<file path="src/rtl/cic_comb_pkg.sv">
// Shared CIC defaults and width helpers used by the integrator, downsampler and comb sections.
package cic_comb_pkg;

  localparam int unsigned CIC_N_DEFAULT = 3;
  localparam int unsigned CIC_M_DEFAULT = 1;

  // Register growth through the integrators: W_in + N * clog2(R * M).
  function automatic int unsigned cic_width(input int unsigned w_in, input int unsigned n,
                                            input int unsigned r, input int unsigned m);
    return w_in + n * $clog2(r * m);
  endfunction

endpackage

</file>
<file path="src/rtl/cic_comb_if.sv">
// Streaming sample bus (tdata/tvalid, no backpressure) between CIC sections.
interface cic_comb_if #(
  parameter int unsigned WIDTH = 8
);
  logic [WIDTH-1:0] tdata;
  logic             tvalid;

  modport master (output tdata, output tvalid);
  modport slave  (input tdata, input tvalid);
endinterface

</file>
<file path="src/rtl/cic_comb_stage.sv">
// One comb stage: y[n] = x[n] - x[n-CIC_M], modulo 2^WIDTH, one-cycle latency.
module cic_comb_stage #(
  parameter int unsigned WIDTH = 8,
  parameter int unsigned CIC_M = 1
) (
  input  logic             clk,
  input  logic             reset_n,
  input  logic [WIDTH-1:0] in_data,
  input  logic             in_valid,
  output logic [WIDTH-1:0] out_data,
  output logic             out_valid
);

  logic [CIC_M-1:0][WIDTH-1:0] dly_q;
  logic [WIDTH-1:0]            out_q;
  logic                        valid_q;

  // Delay line advances only on valid samples, so idle gaps do not disturb history.
  always_ff @(posedge clk) begin
    if (!reset_n) begin
      dly_q   <= '0;
      out_q   <= '0;
      valid_q <= 1'b0;
    end else begin
      valid_q <= in_valid;
      if (in_valid) begin
        out_q    <= in_data - dly_q[CIC_M-1];
        dly_q[0] <= in_data;
        for (int i = int'(CIC_M) - 1; i > 0; i--) begin
          dly_q[i] <= dly_q[i-1];
        end
      end
    end
  end

  assign out_data  = out_q;
  assign out_valid = valid_q;

endmodule

</file>
<file path="src/rtl/cic_comb.sv">
// CIC decimator comb section: CIC_N cascaded comb stages followed by MSB truncation.
module cic_comb
  import cic_comb_pkg::*;
#(
  parameter int unsigned DATA_WIDTH_INP = 8,
  parameter int unsigned DATA_WIDTH_OUT = 8,
  parameter int unsigned CIC_N          = CIC_N_DEFAULT,
  parameter int unsigned CIC_M          = CIC_M_DEFAULT
) (
  input logic        clk,
  input logic        reset_n,
  cic_comb_if.slave  s_axis_in,
  cic_comb_if.master m_axis_out
);

  logic [CIC_N:0][DATA_WIDTH_INP-1:0] data;
  logic [CIC_N:0]                     valid;

  assign data[0]  = s_axis_in.tdata;
  assign valid[0] = s_axis_in.tvalid;

  for (genvar k = 0; k < CIC_N; k++) begin : g_stage
    cic_comb_stage #(
      .WIDTH (DATA_WIDTH_INP),
      .CIC_M (CIC_M)
    ) u_stage (
      .clk       (clk),
      .reset_n   (reset_n),
      .in_data   (data[k]),
      .in_valid  (valid[k]),
      .out_data  (data[k+1]),
      .out_valid (valid[k+1])
    );
  end

  // Plain truncation: keep the MSBs, no rounding.
  assign m_axis_out.tdata  = data[CIC_N][DATA_WIDTH_INP-1 -: DATA_WIDTH_OUT];
  assign m_axis_out.tvalid = valid[CIC_N];

  if (DATA_WIDTH_OUT < DATA_WIDTH_INP) begin : g_trunc
    logic unused_lsbs;
    assign unused_lsbs = ^data[CIC_N][DATA_WIDTH_INP-DATA_WIDTH_OUT-1:0];
  end

endmodule

</file>
<file path="src/flat_wrapper.sv">
// flat-port wrapper written by rule: the top's interface ports become plain ports
module cic_comb_flat import cic_comb_pkg::*;
#(
  parameter int unsigned DATA_WIDTH_INP = 8,
  parameter int unsigned DATA_WIDTH_OUT = 8,
  parameter int unsigned CIC_N          = CIC_N_DEFAULT,
  parameter int unsigned CIC_M          = CIC_M_DEFAULT
)
  (clk, reset_n, s_axis_in_tdata, s_axis_in_tvalid, m_axis_out_tdata, m_axis_out_tvalid);
  cic_comb_if #(.WIDTH(8)) s_axis_in_i ();
  cic_comb_if #(.WIDTH(8)) m_axis_out_i ();
  input logic clk;
  input logic reset_n;
  input wire logic [$bits(s_axis_in_i.tdata)-1:0] s_axis_in_tdata;
  input wire logic [$bits(s_axis_in_i.tvalid)-1:0] s_axis_in_tvalid;
  output wire logic [$bits(m_axis_out_i.tdata)-1:0] m_axis_out_tdata;
  output wire logic [$bits(m_axis_out_i.tvalid)-1:0] m_axis_out_tvalid;
  assign s_axis_in_i.tdata = s_axis_in_tdata;
  assign s_axis_in_i.tvalid = s_axis_in_tvalid;
  assign m_axis_out_tdata = m_axis_out_i.tdata;
  assign m_axis_out_tvalid = m_axis_out_i.tvalid;
  cic_comb #(.DATA_WIDTH_INP(DATA_WIDTH_INP), .DATA_WIDTH_OUT(DATA_WIDTH_OUT), .CIC_N(CIC_N), .CIC_M(CIC_M)) u_core (.clk(clk), .reset_n(reset_n), .s_axis_in(s_axis_in_i), .m_axis_out(m_axis_out_i));
endmodule
</file>
<file path="config.mk">
export PLATFORM = ihp-sg13g2
export DESIGN_NAME = cic_comb_flat
export DESIGN_NICKNAME = d
export VERILOG_FILES = /design/src/rtl/cic_comb_pkg.sv /design/src/rtl/cic_comb_if.sv /design/src/rtl/cic_comb_stage.sv /design/src/rtl/cic_comb.sv /design/src/flat_wrapper.sv
export SDC_FILE = /design/constraint.sdc
export NUM_CORES = 1
export LEC_CHECK = 0
export BUFFER_PORTS_ARGS = -buffer_cell sg13g2_buf_2
export CORE_MARGIN = 30
export CORE_UTILIZATION = 65
export CTS_CLUSTER_SIZE = 7
export DETAILED_ROUTE_END_ITERATION = 10
export PLACE_DENSITY = 0.89
export SLEW_MARGIN = 10
export SYNTH_ARGS = -nofsm -noshare
export SYNTH_HDL_FRONTEND = slang
export SYNTH_SLANG_ARGS = --single-unit
</file>
<file path="constraint.sdc">
create_clock -name clk -period 2.7 [get_ports clk]
set_input_delay 0.54 -clock clk [delete_from_list [all_inputs] [get_ports clk]]
set_output_delay 0.54 -clock clk [all_outputs]
set_load 0.03 [all_outputs]
</file>
* Word-level counts from Yosys, hierarchy flattened
Cells that the tools add are included.
** Operators by class
- Add/sub/neg operators :: 3
** Operators with widths (number)
- subtractor 8 bit :: 3
** Word-level totals
- Register bits after elaboration :: 51
- Input bits :: 11
- Output and inout bits :: 9
- Word-level logic and storage cells :: 12

* Logic depth before layout (Yosys ltp)
Gate-level depths: netlist of the first run.
- Depth in word-level cells :: 1
- Gate-level depth with buffers :: 6
- Mapped depth without buffers :: 6

* Modules after synthesis
A second synthesis of the first run with hierarchy kept.
** Unflattened totals
- Cells, all modules :: 372
- Area, all modules :: 5437.8 um2
** Modules (own cells, without submodules)
- cic_comb_stage :: cells an instance 124, sequential area each 832.8 um2, times used 3, area an instance 1812.6 um2

* Least setup slack after synthesis of the first run
No wires, ideal clock.
- Kind :: input to register
- From :: in s_axis_in_tdata[1]
- To :: reg u_core.g_stage[0].u_stage.out_q[5]
- Data required time :: 2.579 ns
- Buffers on the path :: 0
- Stages on the path :: 6
- Data arrival time :: 1.399 ns
- Path slack :: 1.179 ns
- Setup time :: 0.121 ns
- Path through :: nand2b_1 a221oi_1 o21ai_1 a221oi_1 mux2_1 nor2_1
** On the way
- Longest elaborated chain between the ends :: 1
** Ends and longest elaborated chain
- start: declaration :: RTL line flat_wrapper.sv:14 : input wire logic [$bits(s_axis_in_i.tdata)-1:0] s_axis_in_tdata;
- subtractor 8 bit :: RTL line cic_comb_stage.sv:27 : out_q <= in_data - dly_q[CIC_M-1];
- end signal: assignment :: RTL line cic_comb_stage.sv:27
- end: declaration :: RTL line cic_comb_stage.sv:15 : logic [WIDTH-1:0] out_q;
No other way between the ends.
A chain may end at the register's enable or synchronous reset.

* Worst setup path after layout of the first run
Same ends and word-level chain as after synthesis.

==> metrics.csv, run 1 <==
metric;value;unit
placed_cell_area;5980;sq um
finClkSkew;0.00575;ns
cts.clk_slew.worst_paths;0.05;ns
hp-class;reg -> reg;
wl_per_cell;18.7;um
period_needed;1.55;ns
insertion_delay;0.23;ns
routabilityCongestion;0.480;
cts.htree.levels;3;
rsz0062_at_grt;false;
fin_crit_sh;0.576;
area_delta_synth_final;12.4;%
tns;0;ns
cp.arrival;1.66;ns
final_nets;464;
drv_slew;0;
placed_cells;442;
pwr_density_cell;249;nW/um^2
setup_viol;0;
synth_largest_area_cell;dfrbpq_1;
first_pass_iters;4;
nWellTaps;0;
rows;24;
cap_violations;0;
track_usage;0.0504;
synth-seq-area-share;0.458;
drc;0;
port_buffers;19;
grt_first_pass_wirelength;13900;um
drive_gt1_frac;0.0680;
ys_ff_latch;51;
cts_buffers;9;
cp_data_required_time;2.81;ns
die_y;152;um
whs;0.302;ns
antennaDiodeCount;0;
relSlewSlack;0.889;
fmax;0.643;GHz
dieWidth;152;um
ant_nets;0;
finalHoldViolCount;0;
cts_tree;built;
ios;20;
antenna_found_initial;0;
grt_overflow;0;
crit_type;in -> reg;
drv_fanout;0;
p_leak;154;nW
endpoint_kind;register;
crit_path_start_kind;primary input;
yosys_warnings;1;
synth.distinct_cells;23;
viasPerCell;5.63;
dp_hpwl;6710;um
grt_pass1_vias;2433;
grt_max_degree;9;
start_util;0.660;
yosys.area.top_type_share;0.458;
postCtsHoldBufs;0;
fin_cells;456;
die-area;23000;sq um
core_area;8270;sq um
crit_fanout;5;
synth_cells;375;
peakVddDrop;3230;uV
finalWirelength;8510;um
syn-cell-area;5460;sq um
cts_setup_buffers;0;
design_area;6140;sq um
cts_root_buf;buf_4;
ctsResizeCount;0;
tightest_slew;0.280;ns
dr_total_vias;2566;
postSynthAreaPerCell;14.6;sq um
synth.area.top_cells;dfrbpq_1, nand2_1, a21oi_1;
drt_iter0_drc;186;
status;finished, final reports clean;
clockBufferDepth;2;
cts.sinks;51;
-- cell families (layout without fill, tap and decap cells) --
| group | Yosys count | count (layout) | synth area share |
|---|---|---|---|
| simple gates | 170 | 170 | 0.260 |
| compound gates | 83 | 83 | 0.148 |
| flops | 51 | 51 | 0.458 |
| buf+inv | 39 | 70 | 0.0465 |
| xor+xnor | 24 | 24 | 0.0638 |
| mux | 7 | 7 | 0.0233 |
| other cells | 1 | 51 | 0.00133 |
-- state kept, by name, summed over array words and instances (netlist names) --
name                              cells
u_core.g_stage.u_stage.out_valid      3
u_core.g_stage.u_stage.out_data      24
u_core.g_stage.u_stage.dly_q         24
-- synth_stat cells, drive strengths merged --
cell type and n:
dfrbpq 51, or2 2, a221oi 6, nor2b 18, buf 23, nand2 74
nor2 17, tiehi 1, nand2b 21, nand3b 3, nor3 3, nor4 4
mux2 7, nand3 20, and2 5, o21ai 18, a21oi 53, xnor2 21
xor2 3, a21o 6, inv 16, and3 3
-- stage by stage --
stage                      util  setup WS, ns  power [W]
after global placement    0.723          1.01    0.00124
after CTS                 0.742          1.17    0.00154
after floorplan               -          1.18    0.00121
after global routing      0.742          1.11    0.00159
final                     0.742          1.15    0.00153
after detailed placement  0.723         0.920    0.00125
-- cell usage in the layout (no fill, tap or decap) --
master,synthesis,routed
or2_1,2,2
inv_1,16,21
nor2_1,17,17
buf_4,0,9
and3_1,3,3
buf_1,23,21
a21o_1,6,6
tiehi,1,51
xor2_1,3,3
nand2b_1,21,21
and2_1,5,5
nor2b_1,15,15
dfrbpq_1,51,51
o21ai_1,18,18
nor2b_2,3,3
a21oi_1,53,53
nor3_1,3,3
a221oi_1,6,6
mux2_1,7,7
nand3b_1,3,3
nor4_1,4,4
nand2_1,74,74
nand3_1,20,20
buf_2,0,19
xnor2_1,21,21
-- critical path, cell delays in order --
cell and delay [ns]:
buf_2 0.08, nand2b_1 0.08, a221oi_1 0.25, o21ai_1 0.24, a221oi_1 0.22, mux2_1 0.20
nor2_1 0.07
-- metal layers --
layer / GRT usage / routed length (um) / share of wire
Metal2: 0.141 / 4970 / 0.58
Metal4: 0.000194 / 338 / 0.040
Metal3: 0.0692 / 3190 / 0.38
Metal5: 0 / 8 / 0.00094
-- power by group --
group / total (W) / switching [W] / internal, W
clock network: 0.000292 / 0.000164 / 0.000129
registers: 0.00108 / 0.0000192 / 0.00106
logic: 0.000157 / 0.0000906 / 0.0000667
-- path summary, 6_finish.rpt --
kind	startpoint	end	slack, ns	cells after the start
setup / recovery	s_axis_in_tdata[1]	u_core.g_stage[0].u_stage.out_data[5]	1.15	7
hold / removal	u_core.g_stage[2].u_stage.out_data[1]	u_core.g_stage[2].u_stage.out_data[1]	0.30	2
hold reg to reg	u_core.g_stage[2].u_stage.out_data[1]	u_core.g_stage[2].u_stage.out_data[1]	0.30	2
setup reg to reg	u_core.g_stage[1].u_stage.out_data[1]	u_core.g_stage[2].u_stage.out_data[5]	1.29	6
-- layout make-up --
cell class,instances,area (sq um)
inverters,16,87.1
clock buffers,9,131
clock inverters,5,27.2
multi-input cells,284,2700
flip-flops and latches,51,2500
repair buffers,40,325
fillers,415,2140
tie cells,51,370
(Power assumes the default switching activity.)
==> run 2, diff against run 1 <==
- ABC_AREA: not set -> 1
- CORE_UTILIZATION: 65 -> 60
- PLACE_DENSITY: 0.89 -> 0.84
- clock period: 2.7 -> 1.44 ns (I/O delays scaled with it)
==> metrics.csv, run 2 <==
metric;value;unit
status;finished, final reports clean;
antennaDiodeCount;0;
routabilityCongestion;0.477;
synth.area.top_cells;dfrbpq_1, xnor2_1, o21ai_1;
path_cells;inv_2 > nor2_2 > o21ai_1 > nand2_1 > nand2_2 > nand2_2 > nand2_2 > nand2_2 > nand2_2 > nand2_2 > nand2_2 > nand2_2 > nand2_2 > nand2b_2 > nor2b_2 > nor2b_2;
place_ws;0.100;ns
finClkSkew;0.00156;ns
grt_pass1_vias;2055;
crit_fanout;3;
cts_tree;built;
rsz0062_at_grt;false;
dieWidth;152;um
finalPower;0.00303;W
peakVddDrop;7360;uV
ant_nets;0;
fin_crit_sh;0.866;
final_nets;405;
viasPerCell;4.95;
worstHoldStart;s_axis_in_tvalid;
synth.distinct_cells;21;
first_pass_iters;4;
cp_data_required_time;1.55;ns
ios;20;
track_usage;0.0419;
grt_first_pass_wirelength;11400;um
syn-cell-area;5030;sq um
fmax;0.802;GHz
crit_start;u_core.g_stage[1].u_stage.dly_q[0];
ctsResizeCount;0;
core_area;8270;sq um
start_util;0.607;
wl_per_cell;16.8;um
cts_root_buf;buf_4;
crit_path_frequent_cell;nand2_2;
setup_viol;0;
whs;0.239;ns
drive_gt1_frac;0.191;
slowest_delay;0.22;ns
cp.arrival;1.36;ns
crit_path_start_kind;register;
finalWirelength;6680;um
ys_ff_latch;51;
antenna_found_initial;0;
yosysMostFrequentCell;dfrbpq_1;
p_leak;189;nW
port_buffers;19;
cts_setup_buffers;0;
cts_buffers;9;
fin_cells;397;
grt_overflow;0;
period_needed;1.25;ns
drc;0;
tns;0;ns
dr_total_vias;1967;
crit_family;simple AND/OR/NAND/NOR gates;
nWellTaps;0;
synthFlopType;dfrbpq_1;
hp-class;in -> reg;
rows;24;
endpoint_kind;register;
synth_common_cells;dfrbpq_1, o21ai_1, a21oi_1;
yosys_warnings;1;
relSlewSlack;0.931;
yosys.area.top_type_share;0.497;
postSynthAreaPerCell;15.9;sq um
drv_slew;0;
cts.htree.levels;3;
final_cell_mix;dfrbpq_1, tiehi, o21ai_1;
cts.sinks;51;
slowest_stage;dfrbpq_1;
regToRegStartpoint;u_core.g_stage[1].u_stage.dly_q[0];
area_delta_synth_final;13.4;%
grt_max_degree;9;
clockBufferDepth;2;
pwr_density_cell;532;nW/um^2
insertion_delay;0.22;ns
dp_hpwl;5470;um
die-area;23000;sq um
finalHoldViolCount;0;
synth_cells;317;
crit_type;reg -> reg;
cts.clk_slew.worst_paths;0.05;ns
drv_fanout;0;
nFillCells;404;
synth_largest_area_cell;dfrbpq_1;
drt_iter0_drc;102;
path_buf_inv;1;
worst_slack;0.193;ns
placed_cells;383;
tightest_slew;0.172;ns
synth-seq-area-share;0.497;
postCtsHoldBufs;0;
die_y;152;um
cap_violations;0;
## run 2: logic make-up after synthesis
kind of cell | share of synthesized area
compound gates | 0.170
xor+xnor | 0.110
buf+inv | 0.0711
flops | 0.497
other cells | 0.00144
simple gates | 0.150
## run 2: worst register-to-register path, stage delays in order (launching register included)
cell      delay, ns
dfrbpq_1       0.22
inv_2          0.05
nor2_2         0.08
o21ai_1        0.11
nand2_1        0.06
nand2_2        0.06
nand2_2        0.04
nand2_2        0.06
nand2_2        0.04
nand2_2        0.06
nand2_2        0.04
nand2_2        0.06
nand2_2        0.05
nand2_2        0.05
nand2b_2       0.03
nor2b_2        0.10
nor2b_2        0.03
## run 2: power by group
group / internal [W] / switching, W / total [W]
combinational: 0.000189 / 0.000248 / 0.000437
sequential: 0.00202 / 0.0000483 / 0.00207
clock: 0.000241 / 0.000285 / 0.000526
## run 2: worst paths after layout
check / endpoint / slack (ns) / depth (start not counted)
setup / recovery: u_core.g_stage[1].u_stage.out_data[7] / 0.19 / 16
hold / removal: u_core.g_stage[0].u_stage.out_valid / 0.24 / 3
setup reg to reg: u_core.g_stage[1].u_stage.out_data[7] / 0.19 / 16
hold reg to reg: u_core.g_stage[2].u_stage.dly_q[1] / 0.31 / 2
## run 2: per-stage QoR
stage / instance area [sq um] / util
final: 5700 / 0.689
after global routing: 5700 / 0.689
after CTS: 5700 / 0.689
after detailed placement: 5540 / 0.670
after global placement: 5540 / 0.670
after floorplan: 5390 / -
## run 2: final cells by class
cell class | count | area (sq um) | area share
flip-flops and latches | 51 | 2500 | 0.439
multi-input cells | 210 | 2160 | 0.380
tie cells | 51 | 370 | 0.0650
repair buffers | 38 | 310 | 0.0545
inverters | 33 | 198 | 0.0347
clock buffers | 9 | 131 | 0.0229
clock inverters | 5 | 27.2 | 0.00478
## run 2: metal layers
layer,GRT usage,part of all wire,vias to the layer above,routed length (um)
Metal5,0,0,-,0
Metal4,0,0.023,0,156
Metal3,0.0625,0.39,20,2600
Metal2,0.111,0.59,781,3920
Metal1,-,-,1166,-
==> run 3, diff against run 2 <==
- BUFFER_PORTS_ARGS: -buffer_cell sg13g2_buf_2 -> not set
- CORE_UTILIZATION: 60 -> 45
- DONT_BUFFER_PORTS: not set -> 1
- PLACE_DENSITY: 0.84 -> 0.74
==> metrics.csv, run 3 (synthesis results as in run 2) <==
metric;value;unit
drive_gt1_frac;0.155;
die_y;166;um
crit_type;reg -> reg;
route.metal3.wl;2840;um
clockBufferDepth;2;
wl_per_cell;17.7;um
cap_violations;0;
postCtsHoldBufs;0;
relSlewSlack;0.934;
dr_total_vias;1903;
grt_first_pass_wirelength;10800;um
endpoint_kind;register;
viasPerCell;5.17;
wl_metal2;3540;um
wl_metal4;122;um
cts.htree.levels;3;
setup_viol;0;
rr_worst_depth;16;
rsz0062_at_grt;false;
insertion_delay;0.23;ns
start_util;0.468;
placed_cell_area;5290;sq um
core_area;10700;sq um
hp-class;in -> reg;
cts_tree;built;
cp.arrival;1.34;ns
crit_path_frequent_cell;nand2_2;
final_nets;376;
finalHoldViolCount;0;
cts_root_buf;buf_4;
dieWidth;166;um
cts.sinks;51;
min_path_cells;1;
antennaDiodeCount;0;
slowest_stage;dfrbpq_1;
tightest_slew;0.165;ns
rows;27;
track_usage;0.0331;
cts.clk_slew.worst_paths;0.05;ns
grt_pass1_vias;1961;
path_cells;inv_2 > nor2_2 > o21ai_1 > nand2_1 > nand2_2 > nand2_2 > nand2_2 > nand2_2 > nand2_2 > nand2_2 > nand2_2 > nand2_2 > nand2_2 > nand2b_2 > nor2b_2 > nor2b_2;
port_buffers;0;
finalWirelength;6500;um
period_needed;1.23;ns
status;finished, final reports clean;
slowest_delay;0.22;ns
grt_max_degree;50;
drt_iter0_drc;95;
dp_hpwl;4870;um
cts_setup_buffers;0;
fin_crit_sh;0.852;
finClkSkew;0.00655;ns
tns;0;ns
final_cell_mix;dfrbpq_1, tiehi, o21ai_1;
cts_buffers;9;
nWellTaps;0;
crit_path_start_kind;register;
first_pass_iters;5;
pwr_density_cell;551;nW/um^2
fmax;0.815;GHz
nFillCells;635;
drv_fanout;0;
grt_overflow;0;
ios;20;
ctsResizeCount;0;
routabilityCongestion;0.486;
drv_slew;0;
peakVddDrop;17000;uV
design_area;5450;sq um
crit_fanout;3;
p_leak;349;nW
die-area;27400;sq um
ant_nets;0;
antenna_found_initial;0;
cp_data_required_time;1.56;ns
area_delta_synth_final;8.48;%
drc;0;
run 3: cell types whose count changed in the layout (fill, tap and decap cells not counted):
cell / delta
buf_1: -10
buf_2: -19
run 3: through the flow:
stage / power [W] / setup slack [ns] / utilization / cells / hold WS (ns)
2_1_floorplan: 0.00245 / 0.255 / - / 367 / 0.280
3_3_place_gp: 0.00247 / 0.219 / 0.493 / 354 / 0.288
3_5_place_dp: 0.00249 / 0.185 / 0.493 / 354 / 0.292
4_1_cts: 0.00304 / 0.193 / 0.508 / 368 / 0.123
5_1_grt: 0.00314 / 0.0764 / 0.508 / 368 / 0.113
6_report: 0.00300 / 0.213 / 0.508 / 368 / 0.127
run 3: per-layer routing:
layer,global-route usage,vias to the layer above,part of all wire
Metal4,0.00128,0,0.019
Metal1,-,1107,-
Metal3,0.0577,17,0.44
Metal2,0.0752,779,0.54
Metal5,0,-,0
run 3: power breakdown:
part	internal, W	total (W)	switching, W
registers	0.00202	0.00208	0.0000611
clock network	0.000241	0.000543	0.000302
logic	0.000172	0.000379	0.000207
run 3: cell type report:
| type | count | area (sq um) | area share |
|---|---|---|---|
| Clock buffer | 9 | 131 | 0.0240 |
| Clock inverter | 5 | 27.2 | 0.00499 |
| Inverter | 33 | 198 | 0.0363 |
| Multi-Input combinational cell | 210 | 2160 | 0.397 |
| Sequential cell | 51 | 2500 | 0.458 |
| Tie cell | 51 | 370 | 0.0679 |
| Timing Repair Buffer | 9 | 65.3 | 0.0120 |
run 3: worst max-delay path, delay by kind of cell (launching register included):
family          cells  cell delay (ns)
simple gates       14             0.77
flops               1             0.22
compound gates      1             0.10
buf+inv             1             0.04
run 3: final timing paths:
kind	startpoint	endpoint	slack [ns]
max	u_core.g_stage[1].u_stage.dly_q[0]	u_core.g_stage[1].u_stage.out_data[7]	0.21
min	s_axis_in_tvalid	u_core.g_stage[0].u_stage.out_data[5]	0.13
max reg2reg	u_core.g_stage[1].u_stage.dly_q[0]	u_core.g_stage[1].u_stage.out_data[7]	0.21
min reg2reg	u_core.g_stage[1].u_stage.dly_q[1]	u_core.g_stage[1].u_stage.dly_q[1]	0.30
